<file path="src/rtl/sha256_w_expander_stream.sv">
// SHA-256 message-schedule expander with a streaming interface.
// Takes one 512-bit message block (W0..W15) and emits W0..W63 as a
// stream of LANES words per beat. The lowest-index word sits in the most
// significant lane.
//
// Handshake: a transfer happens on a side only in a cycle where that
// side's valid and ready are both high at the rising edge of CLK. The
// producer holds valid and data steady until the transfer completes.
// out_valid does not depend on out_ready. in_ready depends on out_ready
// only during the last beat of a block, which allows back-to-back blocks
// with no idle cycle between them.
module sha256_w_expander_stream #(
    parameter int LANES = 1
) (
    input  logic                  CLK,
    input  logic                  RST,
    input  logic                  in_valid,
    output logic                  in_ready,
    input  logic [511:0]          block_in,
    output logic                  out_valid,
    input  logic                  out_ready,
    output logic [LANES*32-1:0]   out_words,
    output logic [5:0]            out_idx,
    output logic                  out_last
);

    generate
        if (LANES != 1 && LANES != 2 && LANES != 4 && LANES != 8) begin : g_bad_lanes
            $error("sha256_w_expander_stream: LANES must be 1, 2, 4 or 8");
        end
    endgenerate

    typedef enum logic {
        IDLE   = 1'b0,
        EXPAND = 1'b1
    } state_t;

    localparam logic [5:0] LAST_IDX = 6'(64 - LANES);
    localparam logic [5:0] STEP     = 6'(LANES);

    state_t      state;
    logic [5:0]  idx;
    // win[i] holds W[idx+i]
    logic [31:0] win [16];
    // Window followed by this beat's freshly computed words
    logic [31:0] ext [16+LANES];

    logic in_fire;
    logic out_fire;

    function automatic logic [31:0] sig0(input logic [31:0] x);
        return {x[6:0], x[31:7]} ^ {x[17:0], x[31:18]} ^ (x >> 3);
    endfunction

    function automatic logic [31:0] sig1(input logic [31:0] x);
        return {x[16:0], x[31:17]} ^ {x[18:0], x[31:19]} ^ (x >> 10);
    endfunction

    assign out_valid = (state == EXPAND);
    assign out_idx   = idx;
    assign out_last  = (state == EXPAND) && (idx == LAST_IDX);
    assign in_ready  = (state == IDLE) || (out_last && out_ready);
    assign in_fire   = in_valid && in_ready;
    assign out_fire  = out_valid && out_ready;

    // New words for this beat. Lanes at or beyond 2 (and lane 7 for
    // W[k-7] when LANES=8) read words produced earlier in the same beat.
    // Words past W63 are never needed and are left as zero.
    always_comb begin
        ext = '{default: '0};
        for (int i = 0; i < 16; i++) begin
            ext[i] = win[i];
        end
        for (int j = 0; j < LANES; j++) begin
            if ((7'(idx) + 7'(16 + j)) > 7'd63) begin
                ext[16+j] = '0;
            end else begin
                ext[16+j] = sig1(ext[14+j]) + ext[9+j] + sig0(ext[1+j]) + ext[j];
            end
        end
    end

    // Output lanes come straight from the head of the window
    always_comb begin
        out_words = '0;
        for (int j = 0; j < LANES; j++) begin
            out_words[LANES*32-1-32*j -: 32] = win[j];
        end
    end

    // State, index counter and window update; reset wins over both handshakes
    always_ff @(posedge CLK) begin
        if (RST) begin
            state <= IDLE;
            idx   <= '0;
            for (int i = 0; i < 16; i++) begin
                win[i] <= '0;
            end
        end else if (in_fire) begin
            state <= EXPAND;
            idx   <= '0;
            for (int i = 0; i < 16; i++) begin
                win[i] <= block_in[511-32*i -: 32];
            end
        end else if (out_fire) begin
            if (out_last) begin
                state <= IDLE;
            end else begin
                idx <= idx + STEP;
                for (int i = 0; i < 16; i++) begin
                    win[i] <= ext[i+LANES];
                end
            end
        end
    end

endmodule

</file>
<file path="config.mk">
export PLATFORM = asap7
export DESIGN_NAME = sha256_w_expander_stream
export DESIGN_NICKNAME = d
export VERILOG_FILES = /design/src/rtl/sha256_w_expander_stream.sv
export SDC_FILE = /design/constraint.sdc
export NUM_CORES = 1
export LEC_CHECK = 0
export BUFFER_PORTS_ARGS = -buffer_cell BUFx2_ASAP7_75t_R
export CAP_MARGIN = 10
export CORE_ASPECT_RATIO = 1.4
export CORE_MARGIN = 1.2
export CORE_UTILIZATION = 57
export CORNER = TC
export DETAILED_ROUTE_END_ITERATION = 8
export GPL_ROUTABILITY_DRIVEN = 0
export GPL_TIMING_DRIVEN = 0
export HOLD_SLACK_MARGIN = 6.0
export PLACE_DENSITY = 0.86
export SYNTH_ARGS = -nofsm -noshare
export SYNTH_HDL_FRONTEND = slang
export SYNTH_SLANG_ARGS = --single-unit
</file>
<file path="constraint.sdc">
# times in ps, capacitances in fF
create_clock -name CLK -period 610 [get_ports CLK]
set_input_delay 30.5 -clock CLK [delete_from_list [all_inputs] [get_ports CLK]]
set_output_delay 30.5 -clock CLK [all_outputs]
set_load 2 [all_outputs]
</file>
==> results of run 1 <==
==> area by class of cell <==
| cell class | instances | area, um2 |
|---|---|---|
| flip-flops and latches | 519 | 151 |
| inverters | 584 | 25.5 |
| repair buffers | 2258 | 165 |
| plain buffers | 260 | 20.2 |
| well taps | 226 | 6.59 |
| clock buffers | 41 | 10.9 |
| fillers | 1839 | 97.6 |
| multi-input cells | 1530 | 191 |
| clock inverters | 8 | 1.62 |
==> where the power goes <==
group          switching (mW)  total [mW]  internal (mW)
Sequential             0.0560        1.20           1.14
Combinational           0.996        2.03           1.03
Clock                   0.396       0.785          0.389
Total                    1.45        4.01           2.57
==> state kept, by name (all words and copies together) (netlist names) <==
name	count
win	512
out_idx	6
out_valid	1
==> path summary, 6_finish.rpt <==
check,startpoint,endpoint
max,win[0][459],win[0][505]
min,block_in[208],win[0][304]
max reg2reg,win[0][459],win[0][505]
min reg2reg,win[0][344],win[0][344]
==> cell usage after synthesis (all sizes together) (28+ instances only) <==
cell type  count  area [um2]
AO221        514        75.1
NAND2         32        2.86
AO21          28        2.45
OR2           32        2.80
FA            62        12.7
INV          584        25.5
MAJ           28        3.67
XNOR2        134        21.6
XOR2          47        7.54
AND2          28        2.51
OA21         210        21.4
DFFHQN       519         151
BUF          260        20.2
AND3         347        30.4
==> repair_timing <==
item | CTS | global route
setup endpoints to repair | 14 | 13
resized for setup | 1 | 4
hold endpoints to repair | 518 | 514
pin swaps | 13 | 15
setup buffers | 16 | 30
hold buffers | 751 | 905
==> metrics by stage <==
| stage | hold WS, ps | util [%] | power, mW | instances |
|---|---|---|---|---|
| 3_3_place_gp | 57.8 | 64.9 | 2.83 | 3675 |
| 6_report | -2.54 | 85.4 | 4.01 | 5426 |
| 3_5_place_dp | 58.7 | 64.9 | 2.84 | 3675 |
| 2_1_floorplan | 25.2 | - | 2.57 | 2893 |
| 5_1_grt | -5.65 | 85.4 | 4.06 | 5426 |
| 4_1_cts | -51.3 | 75.2 | 3.69 | 4491 |
==> critical path, stage by stage (launching register included) <==
cell and delay (ps):
DFFHQNx1 68, XNOR2x2 44, XNOR2x2 33, FAx1 39, INVx1 19, FAx1 66
INVx1 20, AND3x4 32, FAx1 25, MAJx2 36, MAJx2 34, OA211x2 39
OR4x1 39, AND4x2 26, OA21x2 30, XNOR2x1 20, AO221x2 34
==> logic make-up (layout without fill, tap and decap cells) <==
group / count (synthesis) / count (layout) / share of synthesized area, %
buffers and inverters: 844 / 3151 / 11.8
flip-flops: 519 / 519 / 39.0
AO/OA/AOI/OAI: 779 / 779 / 26.5
adder cells (fa/ha/maj): 90 / 90 / 4.20
XOR/XNOR: 181 / 181 / 7.50
AND/OR/NAND/NOR: 480 / 480 / 11.0
==> metal layers <==
layer  part of all wire, %  vias up  wire (um)
M1                       -    14600          -
M2                      21    22000       4050
M3                      47     7442       8920
M4                      19     1785       3570
M5                      13       68       2390
M6                    0.17       24         32
M7                    0.70        -        134
==> metrics.md, run 1 <==
| Metric | Value |
|---|---|
| Total CTS buffers | `27` |
| Achievable Freq | `1610 MHz` |
| Final min period | `619 ps` |
| Fraction of layout instances using a drive strength above 1 | `59.0%` |
| Net Count, Synth | `3471` |
| Boundary pin count | `557` |
| Yosys warnings | `1` |
| Final Hold Fails | `4` |
| Yosys cell types | `40` |
| Final WS setup | `-9.28 ps` |
| H-Tree Depth | `1` |
| Final WL | `19100 um` |
| R2R Setup Slk | `-9 ps` |
| Rows | `113` |
| Worst skew pair latency | `112 ps` |
| Critical Path Start Type | `flop` |
| Drt initial violations | `2041` |
| Port bufs | `556` |
| MaxCap Viol Count | `0` |
| Worst r2r path cells | `16` |
| # DRC | `0` |
| Clock buffer depth | `3` |
| Area delta synth->final | `47.5%` |
| CP required | `712 ps` |
| Worst Max-Slew Pin Slew | `131 ps` |
| M2 usage | `39.2%` |
| P_leak | `497 nW` |
| Clock Skew | `15.8 ps` |
| Largest net degree at the start of global routing | `27` |
| First-pass iteration count of the detailed router | `6` |
| Final Setup Violations | `1` |
| DP HPWL | `10300 um` |
| Drt wl/cell | `3.52 um` |
| Register area share after synthesis | `39.0%` |
| CTS tree | `built` |
| Critical path class | `reg -> reg` |
| Placed Area | `436 um2` |
| Die height | `33.3 um` |
| Pwr per Cell Area | `7010 nW/um2` |
| Mapped cell area | `388 um2` |
| Mapped Cells | `2893` |
| Syn Area/Cell | `0.134 um2` |
| DRT antenna net count | `0` |
| Clk pin slew, worst setup/hold paths | `24 ps` |
| Final net count | `5758` |
| Tcrit/Tclk final | `102%` |
| Ys flop type | `DFFHQNx1` |
| Violated checks | `negative hold slack, negative setup slack` |
| GRT Resource Usage Total | `20.5%` |
| WHS Path Cells | `5` |
| CTS Root Cell | `BUFx8` |
| Vias | `45800` |
| Final instance area | `573 um2` |
| Die width | `24.5 um` |
| Synth Register Bits | `519` |
| RSZ-0062 raised after global routing | `yes` |
| Worst EP arrival | `721 ps` |
| Gr ovfl total | `0` |
| Crit-path max FO | `4` |
| Busiest grt layer | `M3` |
| Final Slew Violations | `0` |
| GRT M4 Usage | `7.56%` |
| ANT cells | `0` |
| Worst setup EP type | `flop` |
| First-pass GRT wire length | `20300 um` |
| Setup TNS | `-9.28 ps` |
| GRT M3 Usage | `42.3%` |
| Vias in the first global route | `33200` |
| Commonest non-fill, non-tap cell in the layout | `BUFx2` |
| Pre-CTS setup slack | `-34.2 ps` |
| Final Hold Slack | `-2.54 ps` |
| Status | `complete, but fails checks` |
| Most frequent cells in the layout | `2416 x BUFx2, 584 x INVx1, 517 x DFFHQNx1` |
| Worst Hold Class | `in -> reg` |
| Core area | `671 um2` |
| Clk sinks | `519` |
| Maximum vdd drop | `5050 uV` |
| Relative slew slack | `59.1%` |
| Initial Util | `57.9%` |
| Full die area | `814 um2` |
| DR vias/cell | `8.45` |
| Ys async rst share | `0%` |
Note: power is estimated with default switching activity, not from simulation.
==> run 2, diff against run 1 <==
--- a/config.mk
+++ b/config.mk
@@ -7,9 +7,11 @@
 export LEC_CHECK = 0
 export BUFFER_PORTS_ARGS = -buffer_cell BUFx2_ASAP7_75t_R
 export CAP_MARGIN = 10
+export CELL_PAD_IN_SITES_DETAIL_PLACEMENT = 1
+export CELL_PAD_IN_SITES_GLOBAL_PLACEMENT = 1
 export CORE_ASPECT_RATIO = 1.4
 export CORE_MARGIN = 1.2
-export CORE_UTILIZATION = 57
+export CORE_UTILIZATION = 45
 export CORNER = TC
 export DETAILED_ROUTE_END_ITERATION = 8
 export GPL_ROUTABILITY_DRIVEN = 0
==> metrics.md, run 2 (same netlist as run 1, synthesis figures left out) <==
| Metric | Value |
|---|---|
| Rows | `128` |
| Combinational power share | `49.8%` |
| Die height | `37.2 um` |
| Worst setup EP type | `flop` |
| H-Tree Depth | `1` |
| GRT Resource Usage Total | `18.8%` |
| Drt initial violations | `1778` |
| Most frequent cells in the layout | `2431 x BUFx2, 582 x INVx1, 519 x DFFHQNx1` |
| Int Pwr | `2.66 mW` |
| First-pass iteration count of the detailed router | `5` |
| Largest register FFs | `512` |
| First-pass GRT wire length | `22800 um` |
| # DRC | `0` |
| Clk sinks | `519` |
| Final min period | `616 ps` |
| Initial Util | `45.3%` |
| Final instance area | `577 um2` |
| Worst r2r path cells | `18` |
| Flop pwr share | `29.0%` |
| Largest net degree at the start of global routing | `26` |
| Vias | `45300` |
| MaxCap Viol Count | `0` |
| Area delta synth->final | `48.5%` |
| Gr ovfl total | `0` |
| Layout Utilization | `67.3%` |
| DR vias/cell | `8.27` |
| # fillers | `7061` |
| WHS Path Cells | `5` |
| Final Hold Fails | `8` |
| Final WS setup | `-6.49 ps` |
| Pwr per Cell Area | `7180 nW/um2` |
| CTS tree | `built` |
| Fraction of layout instances using a drive strength above 1 | `59.2%` |
| Violated checks | `negative hold slack, negative setup slack` |
| Worst Max-Slew Pin Slew | `131 ps` |
| Final Setup Violations | `4` |
| Full die area | `1010 um2` |
| R2R Path Start | `win[0][51]` |
| CP required | `700 ps` |
| Die width | `27.2 um` |
| Post-Place Cells | `3705` |
| Crit-path max FO | `4` |
| Final net count | `5773` |
| Crit path launch | `win[0][51]` |
| Achievable Freq | `1620 MHz` |
| Tcrit/Tclk final | `101%` |
| Core area | `857 um2` |
| Final WL | `21600 um` |
| Worst skew pair latency | `110 ps` |
| Vias in the first global route | `34000` |
| Status | `complete, but fails checks` |
| Largest Register | `win` |
| DRT antenna net count | `0` |
| DP HPWL | `11400 um` |
| CTS Root Cell | `BUFx8` |
| P_sw | `1.48 mW` |
| Final Hold Slack | `-2.00 ps` |
| Boundary pin count | `557` |
| Clock Power Share | `21.1%` |
| Placed Area | `436 um2` |
| Maximum vdd drop | `3440 uV` |
| Port bufs | `556` |
| Worst EP arrival | `707 ps` |
| Total CTS buffers | `28` |
| CP cell instances | `XNOR2x2, XNOR2x2, FAx1, INVx1, FAx1, BUFx3, INVx2, AND3x4, FAx1, MAJx2, MAJx2, OA211x2, OR4x1, AND4x2, BUFx6f, NOR2x2, AO21x1, OA31x2` |
| Non-filler cells, final | `5473` |
| Clock Skew | `15.6 ps` |
| Final Slew Violations | `0` |
| Drt wl/cell | `3.94 um` |
| Max incr delay on CP | `66 ps` |
| Commonest non-fill, non-tap cell in the layout | `BUFx2` |
| Relative slew slack | `59.1%` |
| Cell mode on critical path | `FAx1` |
| Switching share of total power | `35.7%` |
| Worst path slowest cell | `DFFHQNx1` |
| Critical path class | `reg -> reg` |
| Clk pin slew, worst setup/hold paths | `29 ps` |
| P_leak | `501 nW` |
| Clock buffer depth | `3` |
| RSZ-0062 raised after global routing | `yes` |
| Hold_sp | `block_in[404]` |
| Critical Path Start Type | `flop` |
| Worst Hold Class | `in -> reg` |
| ANT cells | `0` |
[run 2: cell count changes in the layout (fill, tap and decap cells not counted), sizes merged]
cell     before   now
INV         589   587
CKINVDC       3     2
BUF        2559  2579
[run 2: worst max-delay path, delay by kind of cell, from the launching register on]
kind / cells / cell delay, ps
adders and majority gates: 5 / 189
and+or+nand+nor: 4 / 98
AOI/OAI and AO/OA: 3 / 84
xor gates and xnor gates: 2 / 80
buffers and inverters: 4 / 76
DFF: 1 / 66
[run 2: what timing repair did]
item	4_1_cts	5_1_grt
setup buffers	24	22
gates resized for setup	1	5
setup endpoints to repair	14	12
hold buffers	757	913
pin swaps	21	26
hold endpoints to repair	518	506
[run 2: through the flow]
| step | power (mW) | hold slack (ps) | setup TNS (ps) | worst slack, ps |
|---|---|---|---|---|
| global route | 4.20 | -5.45 | -139 | -20.6 |
| finish | 4.14 | -2.00 | -14.3 | -6.49 |
| CTS | 3.82 | -51.6 | 0 | 0.119 |
| floorplan | 2.57 | 25.2 | 0 | 23.6 |
| global placement | 2.84 | 57.2 | -219 | -36.6 |
| detailed placement | 2.85 | 58.6 | -266 | -45.6 |
[run 2: power by group through the flow]
| stage | registers [mW] | clock network, mW | logic, mW |
|---|---|---|---|
| 2_1_floorplan | 1.22 | 0 | 1.35 |
| 3_3_place_gp | 1.22 | 0 | 1.61 |
| 3_5_place_dp | 1.23 | 0 | 1.62 |
| 4_1_cts | 1.19 | 0.840 | 1.79 |
| 5_1_grt | 1.20 | 0.882 | 2.11 |
| 6_report | 1.20 | 0.875 | 2.06 |
[run 2: layer usage]
layer	up-vias	track usage (%)	wire, um
M1	14600	-	-
M2	23500	36.4	5370
M3	5968	41.1	10800
M4	1133	5.97	3100
M5	32	7.73	2150
M6	22	0.0309	14
M7	-	0.348	107
[run 2: layout make-up]
cell class	count	area (um2)	share of cell area, %
plain buffers	260	20.2	3.50
clock buffers	47	13.3	2.31
clock inverters	5	0.962	0.167
inverters	584	25.6	4.43
multi-input cells	1530	191	33.2
flip-flops and latches	519	151	26.2
well taps	256	7.46	1.29
repair buffers	2272	166	28.9
[run 2: path summary, 6_finish.rpt]
kind                      end  slack [ps]
setup / recovery  win[0][509]          -6
hold / removal    win[0][116]          -2
setup reg to reg  win[0][509]          -6
hold reg to reg   win[0][397]          69
